===== src/rtl/cpu8_pkg.sv =====
// Shared 8-bit CPU definitions: bus widths, fetch FSM state encoding and the HALT opcode.
// Latency: n/a (types and constants only).
// Backpressure: n/a.
package cpu8_pkg;

    localparam int ADDR_W = 8;
    localparam int DATA_W = 8;

    typedef logic [ADDR_W-1:0] addr_t;
    typedef logic [DATA_W-1:0] data_t;

    // Also the fill value of unprogrammed ROM, so running off the end of a program halts.
    localparam data_t HALT_OPCODE = 8'hFF;

    typedef enum logic [1:0] {
        ST_FETCH     = 2'd0,
        ST_VALID     = 2'd1,
        ST_STEP_WAIT = 2'd2,
        ST_HALTED    = 2'd3
    } fetch_state_t;

endpackage


===== src/rtl/fetch_sequencer_edge_rise.sv =====
// Rising-edge detector for a synchronous, already-debounced level (board buttons).
// Latency: rise is combinational from lvl, against the level registered on the previous edge.
// Backpressure: none; an edge not consumed in its cycle is lost.
module edge_rise (
    input  logic clk,
    input  logic rst,
    input  logic lvl,
    output logic rise
);

    logic lvl_q;

    always_ff @(posedge clk or posedge rst) begin
        if (rst) begin
            lvl_q <= 1'b0;
        end else begin
            lvl_q <= lvl;
        end
    end

    assign rise = lvl & ~lvl_q;

endmodule


===== src/rtl/fetch_sequencer.sv =====
// Instruction fetch: owns the PC, registers ROM bytes and presents them to the decoder.
// Latency: one instruction per 2 cycles with instr_ready held high; jump target valid 2 cycles after handshake.
// Backpressure: instr/instr_pc hold in VALID until instr_ready; the PC does not advance meanwhile.
module fetch_sequencer #(
    parameter cpu8_pkg::addr_t RESET_PC    = 8'h00,
    parameter cpu8_pkg::data_t HALT_OPCODE = cpu8_pkg::HALT_OPCODE
) (
    input  logic                  clk,
    input  logic                  rst,
    output cpu8_pkg::addr_t       rom_addr,
    input  cpu8_pkg::data_t       rom_data,
    output cpu8_pkg::data_t       instr,
    output cpu8_pkg::addr_t       instr_pc,
    output logic                  instr_valid,
    input  logic                  instr_ready,
    input  logic                  jump_en,
    input  cpu8_pkg::addr_t       jump_addr,
    input  logic                  step_mode,
    input  logic                  step,
    input  logic                  resume,
    output logic                  halted
);

    import cpu8_pkg::*;

    fetch_state_t state;
    addr_t        pc;
    logic         step_rise;

    edge_rise u_step_edge (
        .clk  (clk),
        .rst  (rst),
        .lvl  (step),
        .rise (step_rise)
    );

    always_ff @(posedge clk or posedge rst) begin
        if (rst) begin
            state       <= ST_FETCH;
            pc          <= RESET_PC;
            instr       <= '0;
            instr_pc    <= '0;
            instr_valid <= 1'b0;
            halted      <= 1'b0;
        end else begin
            case (state)
                ST_FETCH: begin
                    // A halt leaves pc on the HALT byte so resume can step past it.
                    if (rom_data == HALT_OPCODE) begin
                        halted <= 1'b1;
                        state  <= ST_HALTED;
                    end else begin
                        instr       <= rom_data;
                        instr_pc    <= pc;
                        pc          <= pc + 8'd1;
                        instr_valid <= 1'b1;
                        state       <= ST_VALID;
                    end
                end
                ST_VALID: begin
                    if (instr_ready) begin
                        if (jump_en) begin
                            pc <= jump_addr;
                        end
                        instr_valid <= 1'b0;
                        state       <= step_mode ? ST_STEP_WAIT : ST_FETCH;
                    end
                end
                ST_STEP_WAIT: begin
                    if (!step_mode || step_rise) begin
                        state <= ST_FETCH;
                    end
                end
                ST_HALTED: begin
                    if (jump_en) begin
                        pc     <= jump_addr;
                        halted <= 1'b0;
                        state  <= ST_FETCH;
                    end else if (resume) begin
                        pc     <= pc + 8'd1;
                        halted <= 1'b0;
                        state  <= ST_FETCH;
                    end
                end
                default: begin
                    state <= ST_FETCH;
                end
            endcase
        end
    end

    assign rom_addr = pc;

endmodule


===== config.mk =====
export PLATFORM = ihp-sg13g2
export DESIGN_NAME = fetch_sequencer
export DESIGN_NICKNAME = d
export VERILOG_FILES = /design/src/rtl/cpu8_pkg.sv /design/src/rtl/fetch_sequencer_edge_rise.sv /design/src/rtl/fetch_sequencer.sv
export SDC_FILE = /design/constraint.sdc
export NUM_CORES = 1
export LEC_CHECK = 0
export ABC_AREA = 0
export BUFFER_PORTS_ARGS = -buffer_cell sg13g2_buf_2
export CAP_MARGIN = 20
export CORE_MARGIN = 18
export CORE_UTILIZATION = 52
export CTS_CLUSTER_SIZE = 5
export DETAILED_ROUTE_END_ITERATION = 16
export GPL_TIMING_DRIVEN = 0
export PLACE_DENSITY = 0.87
export SLEW_MARGIN = 20
export SYNTH_ARGS = -nofsm -noshare
export SYNTH_HDL_FRONTEND = slang
export SYNTH_SLANG_ARGS = --single-unit

===== constraint.sdc =====
create_clock -name clk -period 1.1 [get_ports clk]
set_input_delay 0.165 -clock clk [delete_from_list [all_inputs] [get_ports clk]]
set_output_delay 0.165 -clock clk [all_outputs]
set_load 0.01 [all_outputs]

===== ihp-sg13g2_excerpts/config.mk =====
# From ihp-sg13g2/config.mk (excerpt)
# The design's config.mk overrides what is set with ?=.
export DONT_USE_CELLS += \
sg13g2_lgcp_1 \
sg13g2_sighold \
sg13g2_slgcp_1 \
sg13g2_dfrbp_2
export CORE_MARGIN ?= 17.5
export PLACE_DENSITY ?= 0.65
export MIN_ROUTING_LAYER    ?= Metal2
export MAX_ROUTING_LAYER    ?= Metal5

===== ihp-sg13g2_excerpts/tech.lef =====
# From ihp-sg13g2/lef/sg13g2_tech.lef (excerpt)
LAYER Metal1
  TYPE ROUTING ;
  DIRECTION HORIZONTAL ;
  PITCH 0.42 ;
  WIDTH 0.16 ;
END Metal1
LAYER Metal2
  TYPE ROUTING ;
  DIRECTION VERTICAL ;
  PITCH 0.48 ;
  WIDTH 0.20 ;
END Metal2
LAYER Metal3
  TYPE ROUTING ;
  DIRECTION HORIZONTAL ;
  PITCH 0.42 ;
  WIDTH 0.20 ;
END Metal3
LAYER Metal4
  TYPE ROUTING ;
  DIRECTION VERTICAL ;
  PITCH 0.48 ;
  WIDTH 0.20 ;
END Metal4
LAYER Metal5
  TYPE ROUTING ;
  DIRECTION HORIZONTAL ;
  PITCH 0.42 ;
  WIDTH 0.20 ;
END Metal5
# From ihp-sg13g2/lef/sg13g2_stdcell.lef (excerpt)
SITE CoreSite
  CLASS CORE ;
  SIZE 0.48 BY 3.78 ;
END CoreSite

===== ihp-sg13g2_excerpts/setRC.tcl =====
# From ihp-sg13g2/setRC.tcl (excerpt)
# Resistance in kohm and capacitance in pF, per um of wire. Final timing uses extracted values instead.
set_layer_rc -layer Metal2 -resistance 2.53519E-03 -capacitance 1.69121E-04
set_layer_rc -layer Metal3 -resistance 1.54329E-03 -capacitance 1.82832E-04
set_layer_rc -layer Metal4 -resistance 6.31424E-04 -capacitance 1.66454E-04
set_layer_rc -layer Metal5 -resistance 6.84051E-04 -capacitance 8.57431E-05
set_wire_rc -signal -resistance 2.07259E-03 -capacitance 1.73072E-04
set_wire_rc -clock -resistance 2.48603E-03 -capacitance 1.44812E-04

===== ihp-sg13g2_excerpts/cells.lib =====
/* An excerpt, not the whole library; the values are those that the flow read. Cells: for some kinds
   of gate, the type with the most total area after synthesis (run 1). Some cells of the worst setup
   path after layout (run 1) are included. Some of that path's arcs have their delay table, in full.
   Everything else is left out. */
/* ihp-sg13g2/lib/sg13g2_stdcell_typ_1p20V_25C.lib */
library (sg13g2_stdcell_typ_1p20V_25C) {
  delay_model : table_lookup;
  capacitive_load_unit (1,pf);
  leakage_power_unit : "1pW";
  time_unit : "1ns";
  voltage_unit : "1V";
  nom_temperature : 25;
  nom_voltage : 1.2;
  operating_conditions (sg13g2_stdcell_typ_1p20V_25C) {
    process : 1;
    temperature : 25;
    voltage : 1.2;
  }
  lu_table_template (TIMING_DELAY_7x7ds1) {
    variable_1 : input_net_transition;
    variable_2 : total_output_net_capacitance;
  }
  cell (sg13g2_a22oi_1) {
    area : 10.8486;
    cell_leakage_power : 138.865;
    pin (Y) {
      direction : "output";
      function : "!((A1*A2)+(B1*B2))";
    }
    pin (A1) {
      direction : "input";
      capacitance : 0.00310361;
    }
    pin (A2) {
      direction : "input";
      capacitance : 0.00309569;
    }
    pin (B1) {
      direction : "input";
      capacitance : 0.00303787;
    }
    pin (B2) {
      direction : "input";
      capacitance : 0.00301539;
    }
  }
  cell (sg13g2_dfrbpq_1) {
    area : 48.9888;
    cell_leakage_power : 510.516;
    pin (Q) {
      direction : "output";
      function : "IQ";
    }
    pin (CLK) {
      direction : "input";
      capacitance : 0.00276968;
    }
    pin (D) {
      direction : "input";
      capacitance : 0.00141962;
    }
    pin (RESET_B) {
      direction : "input";
      capacitance : 0.00508666;
    }
    ff (IQ,IQN) {
      clear : "RESET_B'";
      clocked_on : "CLK";
      next_state : "D";
    }
  }
  cell (sg13g2_dfrbpq_2) {
    area : 50.8032;
    pin (Q) {
      direction : "output";
      function : "IQ";
      timing () {
        related_pin : "CLK";
        timing_sense : non_unate;
        timing_type : rising_edge;
        cell_rise (TIMING_DELAY_7x7ds1) {
          index_1 ("0.0186, 0.0966, 0.174, 0.3294, 0.6408, 1.263, 2.5074");
          index_2 ("0.001, 0.0468, 0.078, 0.1296, 0.216, 0.36, 0.6");
          values ( \
            "0.167479, 0.239245, 0.282804, 0.354412, 0.474129, 0.673521, 1.006", \
            "0.205028, 0.276785, 0.320311, 0.392013, 0.511729, 0.711206, 1.04357", \
            "0.230715, 0.302456, 0.345941, 0.417511, 0.537241, 0.736556, 1.0695", \
            "0.269105, 0.340814, 0.384362, 0.455974, 0.575667, 0.774967, 1.10725", \
            "0.3243, 0.396061, 0.439583, 0.511148, 0.630938, 0.830225, 1.16242", \
            "0.400433, 0.47233, 0.515871, 0.587529, 0.707205, 0.906748, 1.23883", \
            "0.502744, 0.575123, 0.618683, 0.690349, 0.810033, 1.00941, 1.34157" \
          );
        }
      }
    }
    pin (CLK) {
      direction : "input";
      capacitance : 0.00277906;
    }
    pin (D) {
      direction : "input";
      capacitance : 0.00142328;
    }
    pin (RESET_B) {
      direction : "input";
      capacitance : 0.00513072;
    }
    ff (IQ,IQN) {
      clear : "RESET_B'";
      clocked_on : "CLK";
      next_state : "D";
    }
  }
  cell (sg13g2_nand2_1) {
    area : 7.2576;
    cell_leakage_power : 81.2456;
    pin (Y) {
      direction : "output";
      function : "!(A*B)";
    }
    pin (A) {
      direction : "input";
      capacitance : 0.00288593;
    }
    pin (B) {
      direction : "input";
      capacitance : 0.00297812;
    }
  }
  cell (sg13g2_nand4_1) {
    area : 10.8864;
    pin (Y) {
      direction : "output";
      function : "!(A*B*C*D)";
      timing () {
        related_pin : "B";
        timing_sense : negative_unate;
        timing_type : combinational;
        cell_rise (TIMING_DELAY_7x7ds1) {
          index_1 ("0.0186, 0.0966, 0.174, 0.3294, 0.6408, 1.263, 2.5074");
          index_2 ("0.001, 0.0234, 0.039, 0.0648, 0.108, 0.18, 0.3");
          values ( \
            "0.0312434, 0.0946567, 0.137975, 0.210129, 0.329152, 0.528686, 0.860693", \
            "0.059887, 0.138172, 0.182566, 0.254297, 0.374038, 0.57377, 0.905449", \
            "0.0758231, 0.173476, 0.222421, 0.296577, 0.416669, 0.615867, 0.947887", \
            "0.0962333, 0.228698, 0.289446, 0.3749, 0.502147, 0.703886, 1.03609", \
            "0.121581, 0.309181, 0.391028, 0.501839, 0.654373, 0.874783, 1.21514", \
            "0.147528, 0.412491, 0.529128, 0.678987, 0.884307, 1.15649, 1.54115", \
            "0.16614, 0.536214, 0.705146, 0.924847, 1.20701, 1.57712, 2.06782" \
          );
        }
      }
    }
    pin (A) {
      direction : "input";
      capacitance : 0.00287103;
    }
    pin (B) {
      direction : "input";
      capacitance : 0.00301034;
    }
    pin (C) {
      direction : "input";
      capacitance : 0.00302907;
    }
    pin (D) {
      direction : "input";
      capacitance : 0.00299934;
    }
  }
  cell (sg13g2_o21ai_1) {
    area : 9.072;
    cell_leakage_power : 126.64;
    pin (Y) {
      direction : "output";
      function : "!((A1+A2)*B1)";
    }
    pin (A1) {
      direction : "input";
      capacitance : 0.00337155;
    }
    pin (A2) {
      direction : "input";
      capacitance : 0.0033406;
    }
    pin (B1) {
      direction : "input";
      capacitance : 0.00320963;
    }
  }
}

# Use of the excerpt's cells after synthesis (run 1)
synth_cell_usage:
  columns: ["lib_cell", "n", "area_um2"]
  rows:
  - ["dfrbpq_1", 29, 1420.7]
  - ["o21ai_1", 27, 244.9]
  - ["a22oi_1", 12, 130.2]
  - ["nand2_1", 16, 116.1]
  - ["nand4_1", 5, 54.4]
  - ["types not in the excerpt (26)", 73, 809.2]
  - ["total", 162, 2775.6]

# Cell delays on the worst setup path of the routed design (run 1)
# Loads are pin plus wire capacitance. Wire resistance can move a delay away from a plain table lookup.
layout_path_start:
  path_kind: "register -> register"
  launch_clk_at_ns: 0.2212
layout_path_arcs:
  columns: ["lib_cell", "pins", "edge_in_out", "wire_delay_in_ns", "in_slew_ns", "fanout", "load_pF", "arc_delay_ns"]
  rows:
  - ["dfrbpq_2", "CLK->Q", "rise->rise", 0.0000, 0.0415, 3, 0.0200, 0.2081]
  - ["buf_4", "A->X", "rise->rise", 0.0001, 0.0528, 3, 0.0149, 0.1006]
  - ["buf_4", "A->X", "rise->rise", 0.0000, 0.0329, 8, 0.0306, 0.1026]
  - ["nand2b_1", "B->Y", "rise->fall", 0.0002, 0.0460, 2, 0.0064, 0.0697]
  - ["buf_2", "A->X", "fall->fall", 0.0000, 0.0515, 3, 0.0172, 0.0983]
  - ["buf_4", "A->X", "fall->fall", 0.0002, 0.0390, 8, 0.0380, 0.0976]
  - ["nor4_1", "C->Y", "fall->rise", 0.0009, 0.0428, 1, 0.0036, 0.1363]
  - ["a21oi_1", "B1->Y", "rise->fall", 0.0000, 0.1259, 1, 0.0039, 0.0594]
  - ["nand4_1", "B->Y", "fall->rise", 0.0000, 0.0499, 1, 0.0030, 0.0488]
layout_capture:
  arrival_ns: 1.1440
  required_ns: 1.1953
  setup_slack_ns: 0.0513

==> impl.org, run 1 <==
** Logic synthesis
- The number of nets in the synthesized netlist is 185.
- Counting every instance in the synthesized netlist gives 162.
- Sequential elements use 51.2% of the synthesized area.
- Ranked by instance count, the synthesized netlist is headed by sg13g2_dfrbpq_1, sg13g2_o21ai_1, sg13g2_nand2_1.
- Leading cell type by number of instances after synthesis :: sg13g2_dfrbpq_1
- Number of synthesis warnings :: 1
- The share of synthesized area in the top cell type comes to 51.2%.
- Synthesis inferred 29 register bits.
- Most frequently used flop master after synthesis :: sg13g2_dfrbpq_1
- Post-Synthesis Mean Instance Area :: 17.1 µm²
- Number of distinct library cell variants in the gate-level netlist after synthesis :: 31
- Cell area after technology mapping :: 0.00278 mm²
- Largest cells by area after synthesis :: sg13g2_dfrbpq_1, sg13g2_o21ai_1, sg13g2_a22oi_1, sg13g2_nand2_1, sg13g2_mux2_1
- Of all cell types, the one taking the most synthesized area is sg13g2_dfrbpq_1.

** STA
- The worst path in the final design needs a cycle of 1.05 ns, including I/O delays and setup.
- Of the available clock period, the critical path in the final layout requires 95.3%.
- Based on the critical path, the design can be clocked at up to 954 MHz.
- The worst pin sits at a relative slew slack of 90.4%.
- Accumulated negative setup slack :: 0 ns
- Final count of hold timing violations :: 0
- Pin slew with the least headroom to its limit :: 0.240 ns
- The number of max-fanout violations in the final report was 0.
- Number of pins exceeding their max-slew limit in the final report :: 0
- Setup violations remaining at the end of the flow were counted as 0.
- Across the routed clock network, the largest skew measured is 0.00697 ns.

** Setup path
- Cells along the critical path :: buf_4 > buf_4 > nand2b_1 > buf_2 > buf_4 > nor4_1 > a21oi_1 > nand4_1
- Worst setup path class :: register to register
- Arrival time of data at the critical path endpoint :: 1.14 ns
- Slowest library cell on the worst path :: sg13g2_dfrbpq_2
- In this run the register-to-register setup slack is 0.05 ns.
- The worst setup path is launched from a register.
- FF-to-FF Start :: state[1]$_DFFE_PP0P_
- In this design, the critical path's most frequently occurring cell is sg13g2_buf_4.
- For the worst setup path, the data required time is 1.20 ns.
- R2r worst-path depth :: 8
- In this run the worst path has a maximum fanout of 8.
- The worst setup path is captured at a register.
- In this run the critical register-to-register path is captured at rom_addr[2]$_DFFE_PP0P_.
- For this run, the slowest stage of the critical path takes 0.21 ns.

** Floorplan
- Num tapcells :: 0
- Row generation in the floorplan step produced 19 rows.
- Die Ht :: 109 µm
- Initial standard-cell utilization of the core :: 53.3%
- Number of primary I/O pins :: 49
- Die Area :: 0.0119 mm²
- From left edge to right edge, the die measures 109 µm.
- Placeable core region :: 0.00521 mm²

** Power
- Power density relative to cell area :: 1400 mW/mm²
- After layout, the design draws a total of 4.96 mW.
- VDD sags by at most 12.1 mV.
- Summed over all cells, the static leakage comes to 123 nW.

** Global routing
- Via count of the first global-routing pass :: 1429
- First-pass GRT wire length :: 9410 µm
- The number of antenna violations at the first check in global routing was 0.
- The total overflow left after global routing is 0.
- Global routing used 7.30% of the available tracks.
- Largest net degree at the start of global routing :: 9

** Hold path
- Startpoint of the most critical hold path :: step
- Worst hold path class :: primary input to register
- The path with the worst hold slack has its endpoint at u_step_edge.lvl_q$_DFF_PP0_.
- Counting instances, the worst hold path has a depth of 1.

** Routing
- Routed Metal3 length :: 2660 µm
- After detailed routing, the number of remaining DRC violations is 0.
- For this run, the detailed router's first-pass iteration total came to 4.
- For this block, the initial DRC count from the detailed router was 102.
- The detailed router put a total of 3150 µm of wire on Metal2.
- Via total after detailed routing :: 1500
- ANT nets after route :: 0
- DR vias/cell :: 6.30
- The final layout contains routed wiring with a total length of 6280 µm.
- Metal4 wire len :: 426 µm
- Dividing the detail-routed wire length by the instance count gives 26.4 µm.

** Outcome
- Run status :: complete, no violations

** Clocking
- Maximum count of clock buffers along a single path :: 2
- Later-pin clock latency in the skew report :: 0.22 ns
- The number of hold buffers added after CTS was 0.
- TritonCTS built the clock tree.
- Buffer type at the clock tree root :: sg13g2_buf_4
- CTS saw 29 sinks.
- Clock tree synthesis inserted a total of 9 buffers.
- The clock tree synthesis step divided the H-tree into 3 levels.
- Clock-pin slew was measured on the worst setup and hold paths at 0.04 ns.

** Cells and area
- The number of antenna diodes in the final layout is 0.
- Filler cells :: 283
- After the last flow step, the layout net total stands at 260.
- After the flow finishes, the layout carries non-filler instances totaling 238.
- Cells fill 67.9% of the core in the end.
- Area growth from synthesis to layout :: 27.3%
- Post-route cell area :: 0.00353 mm²
- Of the cells placed in the final design, the portion with a size suffix greater than 1 is 34.5%.

** Placement
- Port buffer count :: 48
- Once placement finished, the instance area stood at 0.00330 mm².
- HPWL after detailed placement :: 4690 µm
- Routability-driven placement finished with a final weighted congestion of 0.528.
- After detailed placement, the design holds a cell count of 222.

** Run
- Across the run, the number of max-cap violations was 0.
[sequential cells by signal, summed over array words and instances, names as in the netlist]
| signal | count |
|---|---|
| halted | 1 |
| instr | 8 |
| instr_pc | 8 |
| instr_valid | 1 |
| rom_addr | 8 |
| state | 2 |
| u_step_edge.lvl_q | 1 |
[cells by family after synthesis]
logic type | synth area share [%]
AOI/OAI and AO/OA | 19.5
and+or+nand+nor | 16.2
DFF | 51.2
buffers and inverters | 8.50
muxes | 4.64
[worst max-delay path, delay by kind of cell, from the launching register on]
| family | cells | cell delay, ns |
|---|---|---|
| compound gates | 1 | 0.06 |
| buf+inv | 4 | 0.40 |
| flops | 1 | 0.21 |
| simple gates | 3 | 0.26 |
[metrics by stage]
stage,hold slack (ns),setup WS (ns)
global route,0.0200,-0.00597
finish,0.0460,0.0513
detailed placement,0.268,-0.242
global placement,0.267,-0.00690
floorplan,0.197,0.179
CTS,0.0355,-0.0108
[report_power, final]
part | switching, mW | total [mW] | internal [mW]
clock | 0.257 | 0.563 | 0.306
combinational | 0.999 | 2.02 | 1.02
sequential | 0.235 | 2.38 | 2.14
total | 1.49 | 4.96 | 3.47
[per-layer routing]
metal   global-route usage [%]  part of all wire (%)
Metal2                    19.8                    50
Metal3                    10.7                    42
Metal4                       0                   6.8
Metal5                       0                  0.64
[layout make-up]
cell class	instances	area (µm²)	share of cell area, %
multi-input cells	108	1120	31.8
clock inverters	3	16.3	0.462
inverters	15	81.6	2.31
flip-flops and latches	29	1430	40.3
repair buffers	64	601	17.0
plain buffers	10	156	4.41
clock buffers	9	131	3.70
[worst max path at each step]
stage / startpoint / end / cells after the start
after floorplan: rom_addr[0]$_DFFE_PP0P_ / rom_addr[7]$_DFFE_PP0P_ / 5
after global placement: rst / instr_pc[3]$_DFFE_PP0P_ / 2
after detailed placement: state[1]$_DFFE_PP0P_ / instr[6]$_DFFE_PP0P_ / 7
after CTS: state[0]$_DFFE_PP0P_ / rom_addr[7]$_DFFE_PP0P_ / 7
after global routing: state[1]$_DFFE_PP0P_ / rom_addr[4]$_DFFE_PP0P_ / 6
final: state[1]$_DFFE_PP0P_ / rom_addr[2]$_DFFE_PP0P_ / 8
[cells in the final DEF (no fill, tap or decap), drive strengths merged]
cell type	instances
nor2b	3
buf	83
or2	3
nand4	5
and3	1
nand2b	1
nor2	4
o21ai	27
mux2	7
nand3	3
a21o	7
and2	1
nand2	17
a22oi	12
a221oi	1
nand3b	4
nor3	2
a21oi	6
and4	3
dfrbpq	29
nor4	1
inv	18
[timing repair]
action	in CTS	in global routing
cloned	0	0
gates resized for setup	8	10
pin swaps	0	1
setup endpoints to repair	16	20
setup buffers	2	2
No activity file was read; power rests on OpenSTA's default activity.
==> inputs of run 2 (changes only) <==
BUFFER_PORTS_ARGS = unset   (was -buffer_cell sg13g2_buf_2)
CORE_UTILIZATION = 55   (was 52)
DONT_BUFFER_PORTS = 1   (was unset)
PLACE_DENSITY = 0.79   (was 0.87)
==> run 2 against run 1 <==
Die area is 3.7% lower. Critical endpoint is now rom_addr[7]$_DFFE_PP0P_. Clock skew shrank 0.0013 ns. Largest cell class unchanged. Non-clock buffer count is 48 lower.
==> impl.org, run 2 (synthesis results as in run 1) <==
** Power
- Clock power share :: 12.0%
- Sequential fraction of design power :: 54.5%
- Worst supply voltage drop on vdd :: 9.64 mV
- The completed layout was analyzed and its total power is 4.67 mW.
- Design internal power :: 3.24 mW
- For this design the total switching power over the nets is 1.43 mW.
- Net switching is 30.6% of the power.
- Dividing total power by cell area gives a power density of 1500 mW/mm².
- Combinational cells account for 33.4% of the total power.
- Static leakage :: 125 nW

** Floorplan
- Initial standard-cell utilization of the core :: 57.8%
- Die Ht :: 107 µm
- Placeable core region :: 0.00480 mm²
- The initialized floorplan defines 18 standard-cell rows.
- Die outline width :: 107 µm
- The die covers 0.0115 mm².
- In this run the count of I/O pins placed on the die edge is 49.
- Num tapcells :: 0

** Setup path
- The critical path is of the register to register type.
- The critical path contains buffers and inverters numbering 3 combined.
- Arrival time of data at the critical path endpoint :: 1.13 ns
- Of all nets on the critical path, the largest fanout is 8.
- STA puts the critical path data required time at 1.18 ns.
- Cells along the critical path :: nor2_1 > o21ai_1 > buf_4 > buf_16 > buf_2 > a21o_2 > a22oi_1
- Top cell family by delay on the critical path :: compound AO/OA/AOI/OAI gates
- Type of element capturing the critical path :: register
- On the critical path, the stage with the largest delay is an instance of sg13g2_dfrbpq_2.
- Largest incremental delay on the critical path :: 0.21 ns
- The worst setup path is launched from a register.

** Routing
- In the routed layout, each cell is associated on average with a via count of 7.09.
- The first routing iteration left 95 violations.
- In the routed design, unresolved DRC markers number 0.
- ANT nets after route :: 0
- Total Routed Length :: 5950 µm
- Via total after detailed routing :: 1348
- Detailed Routing Iterations Pass 1 :: 4
- Avg WL per Cell :: 31.3 µm

** Cells and area
- Registers take 0.00143 mm².
- Compared with the post-synthesis result, the final layout area differs by 12.0%.
- For this run, the post-layout net count is 212.
- 0 antenna diodes ended up in the layout.
- Top library cells by usage in the layout, fill and taps aside :: sg13g2_o21ai_1, sg13g2_dfrbpq_1, sg13g2_inv_1, sg13g2_nand2_1, sg13g2_buf_4
- The multi-input combinational cells in the finished layout cover a total of 0.00112 mm².
- The post-route netlist has 18.9% of its cells at a drive strength greater than 1.
- Leaving out fill and tap cells, the most frequent cell in the layout is sg13g2_o21ai_1.
- End-of-flow core utilization :: 64.7%
- After filler insertion, the fill cell instance count of the layout stands at 246.

** Clocking
- The H-tree was split into 3 levels.
- Later-pin clock latency in the skew report :: 0.22 ns
- The tree built by TritonCTS fans out to 29 sinks.
- The number of clock buffers added by TritonCTS is 9.
- The clock passes through at most 2 buffers.
- After clock tree synthesis, the clock-pin slew on the worst setup and hold paths is 0.04 ns.
- Clock tree from TritonCTS :: done
- In this run the clock root is driven by a sg13g2_buf_4.

** STA
- The number of max-fanout violations in the final report came to 0.
- F_max :: 955 MHz
- For the pin with the worst max-slew slack, the measured transition is 0.246 ns.
- Clock skew on the completed layout was measured at 0.00562 ns.
- The count of final max-slew check failures was 0.
- The hold violation count in the final report was 0.
- The clock period could shrink to 1.05 ns.
- Tcrit/Tclk final :: 95.2%
- RSZ-0062 raised after global routing :: true
- Tightest slew margin relative to the limit :: 90.2%
- Setup violations remaining at the end of the flow were counted as 0.

** Placement
- HPWL after detailed placement :: 4720 µm
- During placement, the flow inserted port buffers numbering 0.
- Placer congestion estimate :: 0.491

** Outcome
- The run finished with clean final reports.

** Global routing
- Summed over all layers, the global routing overflow is 0.
- The via count of the first global-routing pass came to 1323.
- For this run, the total global-route usage over all layers was measured as 7.84%.
- The first global-routing pass estimated 9300 µm of wire.
- The number of antenna violations at the first check in global routing was 0.
- Largest net degree at the start of global routing :: 9

** Run
- The tool flagged a number of max-cap violations equal to 0.

** Hold path
- In this run the worst hold path is classified as primary input to register.
## run 2: changes by cell type in the layout (fill, tap and decap cells not counted)
cell,delta
sg13g2_nand2b_2,+1
sg13g2_nor2_1,+1
sg13g2_dlygate4sd3_1,+1
sg13g2_nand2b_1,-1
sg13g2_buf_2,-47
sg13g2_nor2_2,-1
sg13g2_dfrbpq_1,-2
sg13g2_buf_1,-1
sg13g2_dfrbpq_2,+2
sg13g2_buf_4,-1
## run 2: what timing repair did
| item | CTS | global route |
|---|---|---|
| hold buffers | 1 | 0 |
| hold endpoints to repair | 1 | 0 |
| resized for setup | 12 | 7 |
| setup buffers | 1 | 2 |
| pin swaps | 0 | 4 |
| endpoints found under the setup margin | 17 | 15 |
## run 2: per-layer routing
layer,GRT usage [%],vias up,routed length [µm]
Metal1,-,656,-
Metal2,20.6,640,3190
Metal3,11.7,52,2550
Metal4,0.173,0,215
Metal5,0,-,0
## run 2: power by group through the flow
stage               Sequential [mW]  Clock, mW  Combinational, mW
finish                         2.54      0.562               1.56
global placement               2.54          0               1.31
floorplan                      2.42          0               1.13
detailed placement             2.56          0               1.43
CTS                            2.55      0.576               1.51
global route                   2.61      0.625               1.74
## run 2: layout make-up
cell class / count / share of cell area (%)
sequential: 29 / 46.0
buffer: 10 / 5.02
clock buffer: 9 / 4.20
clock inverter: 3 / 0.525
inverter: 15 / 2.63
timing repair buffer: 16 / 5.43
multi-input combinational: 108 / 36.2
## run 2: worst paths after layout
kind                                    startpoint  depth (start not counted)  slack (ns)                      end
setup / recovery              state[0]$_DFFE_PP0P_                          7        0.05  rom_addr[7]$_DFFE_PP0P_
hold / removal                         rom_data[7]                          2        0.06     instr[7]$_DFFE_PP0P_
setup reg to reg              state[0]$_DFFE_PP0P_                          7        0.05  rom_addr[7]$_DFFE_PP0P_
hold reg to reg            instr_pc[4]$_DFFE_PP0P_                          2        0.31  instr_pc[4]$_DFFE_PP0P_
max in group asynchronous                      rst                          3        0.60       halted$_DFFE_PP0P_
min in group asynchronous                      rst                          3        0.38     state[0]$_DFFE_PP0P_
## run 2: through the flow
| step | instance area (µm²) | cells | setup WS [ns] | TNS, ns | hold WS, ns |
|---|---|---|---|---|---|
| floorplan | 2780 | 162 | 0.179 | 0 | 0.197 |
| global placement | 2780 | 162 | 0.0579 | 0 | 0.198 |
| detailed placement | 2860 | 174 | -0.253 | -2.27 | 0.198 |
| CTS | 3070 | 188 | 0.0230 | 0 | 0.0489 |
| global route | 3110 | 190 | -0.0220 | -0.0368 | 0.0460 |
| finish | 3110 | 190 | 0.0526 | 0 | 0.0573 |
==> inputs of run 3 (changes only) <==
HOLD_SLACK_MARGIN = 0.15   (was unset)
REMOVE_ABC_BUFFERS = 1   (was unset)
==> run 3 against run 2 <==
Maximum frequency shrank 0.18%. Sequential power is essentially flat. First-iteration DRC count grew 86%. Clock power decreased by 0.7%. Setup slack got worse by 0.0019 ns. Core utilization grew 2.8 points. Final cell count increased by 6.3%. Non-clock buffer count up 12. Critical endpoint unchanged. Largest power group unchanged.
==> impl.org, run 3 (synthesis results as in run 1) <==
** STA
- For the finished layout, the period the worst path requires is 1.05 ns.
- Tightest slew margin relative to the limit :: 91.0%
- Pin slew with the least headroom to its limit :: 0.226 ns
- Final count of negative-setup-slack endpoints :: 0
- Timing would allow up to 953 MHz.
- Hold Slack :: 0.169 ns
- Setup repair after global routing left no endpoint under its margin.
- Max Clock Skew :: 0.00685 ns
- The hold violation count in the final report came to 0.
- The count of final max-slew check failures was 0.
- Tcrit/Tclk final :: 95.4%
- Pins over their fanout limit :: 0

** Cells and area
- The sequential cells in the finished layout cover a total of 0.00142 mm².
- Post-route cell area :: 0.00324 mm²
- The library cells used most frequently in the layout, excluding fill and tap cells, are sg13g2_dfrbpq_1, sg13g2_o21ai_1, sg13g2_inv_1, sg13g2_dlygate4sd3_1, sg13g2_nand2_1.
- The filler cells instantiated in the layout total 227.
- Cells with a size suffix above 1 make up 11.9% of the layout.
- Leading cell type in the layout, fill and taps excluded :: sg13g2_dfrbpq_1
- Antenna Diode Count :: 0
- In the final layout, the multi-input gates occupy 0.00112 mm².
- Compared with the post-synthesis result, the final layout area differs by 16.9%.
- Cells fill 67.6% of the core in the end.
- Final Net Count :: 224

** Setup path
- Number of buffers and inverters on the critical path :: 4
- The critical path is of the register to register type.
- STA classifies the critical path endpoint as a register.
- R2r worst-path depth :: 8
- The slowest stage of the critical path is the sg13g2_dfrbpq_2 cell.
- Traced cell by cell, the critical path runs through buf_4 > nor2_2 > o21ai_1 > buf_2 > buf_4 > buf_8 > a21o_2 > a22oi_1.
- Largest incremental delay on the critical path :: 0.20 ns
- Cell repeated most along the worst path :: sg13g2_buf_4
- Arrival time of data at the critical path endpoint :: 1.14 ns
- The worst setup path is launched from a register.
- For the worst setup path, the data required time is 1.19 ns.
- Depth of the critical timing path with buffers and inverters included :: 8
- In this design, the largest share of critical-path delay is due to buffers and inverters.
- In this run the worst path has a maximum fanout of 8.

** Routing
- In the final routing, the length of wire on Metal2 measures 3300 µm.
- The final route contains 1445 vias.
- For this block, the initial DRC count from the detailed router was 177.
- Metal4 wire len :: 328 µm
- Using the TritonRoute via totals, the vias-per-cell ratio works out to 7.15.
- Number of remaining DRC errors :: 0
- Detailed Routing Iterations Pass 1 :: 4
- ANT nets after route :: 0
- After detailed routing, the average wire length per cell comes to 30.6 µm.
- Routed Metal3 length :: 2510 µm
- For this block, the routed nets add up to 6180 µm of wire.

** Clocking
- No sink is reached through more buffers than the 2 on the longest clock path.
- TritonCTS created 9 clock buffers.
- Buffer type at the clock tree root :: sg13g2_buf_4
- Counting every sink on the clock net gives 29.
- The H-tree was split into 3 levels.
- Later-pin clock latency in the skew report :: 0.22 ns
- Clock tree from TritonCTS :: done
- Clk slew on worst S/H paths :: 0.04 ns

** Global routing
- After global routing the overflow that remains totals 0.
- Overall track demand over capacity in global routing :: 8.04%
- The via count of the first global-routing pass is 1395.
- Entering global routing, the biggest net connects 9 pins.
- First-pass GRT wire length :: 9540 µm
- Initial antenna violation count :: 0

** Power
- Summed over all cells, the static leakage comes to 121 nW.
- Net switching power of the design :: 1.41 mW
- Of the total power, registers draw 55.9%.
- Internal power comes to 3.10 mW.
- Power density relative to cell area :: 1390 mW/mm²
- Share of total power consumed by net switching :: 31.2%
- The worst-case IR drop observed on VDD is 9.90 mV.
- Clock power share :: 12.4%
- Per report_power, the combinational group accounts for 31.8% of the total.

** Hold path
- The worst hold path passes through 3 cells.
- The tightest min-delay check is of the primary input to register type.

** Floorplan
- Die Area :: 0.0115 mm²
- Num tapcells :: 0
- Number of placement rows :: 18
- 49 I/O pins were placed.
- Placeable core region :: 0.00480 mm²
- Die Ht :: 107 µm
- Initial standard-cell utilization of the core :: 57.8%
- Die outline width :: 107 µm

** Outcome
- The run finished with clean final reports.

** Placement
- In this run the cell area measured after placement is 0.00275 mm².
- The wire-length estimate of the detail-placed layout is 4480 µm.
- Buffers placed on the I/O ports in this run total 0.
- Placer congestion estimate :: 0.495

** Run
- The tool flagged a number of max-cap violations equal to 0.
run 3: worst min-delay path: cells and delay by family:
| kind | cells | cell delay (ns) |
|---|---|---|
| AO/OA/AOI/OAI | 2 | 0.15 |
| AND/OR/NAND/NOR | 1 | 0.03 |
run 3: through the flow:
stage	setup slack, ns	setup TNS (ns)	instances	power, mW
final	0.0506	0	202	4.51
after global routing	0.00553	0	202	4.78
after CTS	0.0224	0	201	4.46
after detailed placement	-0.397	-4.83	170	3.80
after global placement	-0.624	-9.05	152	3.62
after floorplan	-0.302	-3.29	152	3.34
run 3: timing repair:
action | 4_1_cts | 5_1_grt
setup buffers | 3 | 1
pin swaps | 0 | 0
setup endpoints to repair | 23 | 19
hold buffers | 17 | 1
cloned | 0 | 0
resized for setup | 9 | 5
hold endpoints to repair | 16 | 1
run 3: worst paths after layout:
kind | startpoint | end | slack (ns)
worst min-delay path | jump_addr[0] | rom_addr[0]$_DFFE_PP0P_ | 0.17
min in group asynchronous | rst | rom_addr[5]$_DFFE_PP0P_ | 0.53
worst max-delay path | state[0]$_DFFE_PP0P_ | rom_addr[7]$_DFFE_PP0P_ | 0.05
worst min register to register | instr_pc[3]$_DFFE_PP0P_ | instr_pc[3]$_DFFE_PP0P_ | 0.32
max in group asynchronous | rst | instr[6]$_DFFE_PP0P_ | 0.06
worst max register to register | state[0]$_DFFE_PP0P_ | rom_addr[7]$_DFFE_PP0P_ | 0.05
run 3: power groups by stage:
stage,logic (mW),clock network [mW],registers [mW]
floorplan,0.873,0,2.47
global placement,1.02,0,2.61
detailed placement,1.26,0,2.54
CTS,1.36,0.565,2.54
global route,1.58,0.614,2.58
finish,1.43,0.558,2.52
run 3: metal layers:
layer / vias to the layer above / track usage, % / part of all wire (%)
Metal5: - / 0 / 0.50
Metal4: 3 / 0 / 5.3
Metal3: 61 / 11.0 / 41
Metal2: 703 / 22.6 / 53
Metal1: 678 / - / -
run 3: layout make-up:
cell class	instances	area share [%]
repair buffers	38	14.4
multi-input cells	108	34.6
clock buffers	9	4.03
clock inverters	3	0.503
flip-flops and latches	29	43.8
inverters	15	2.57
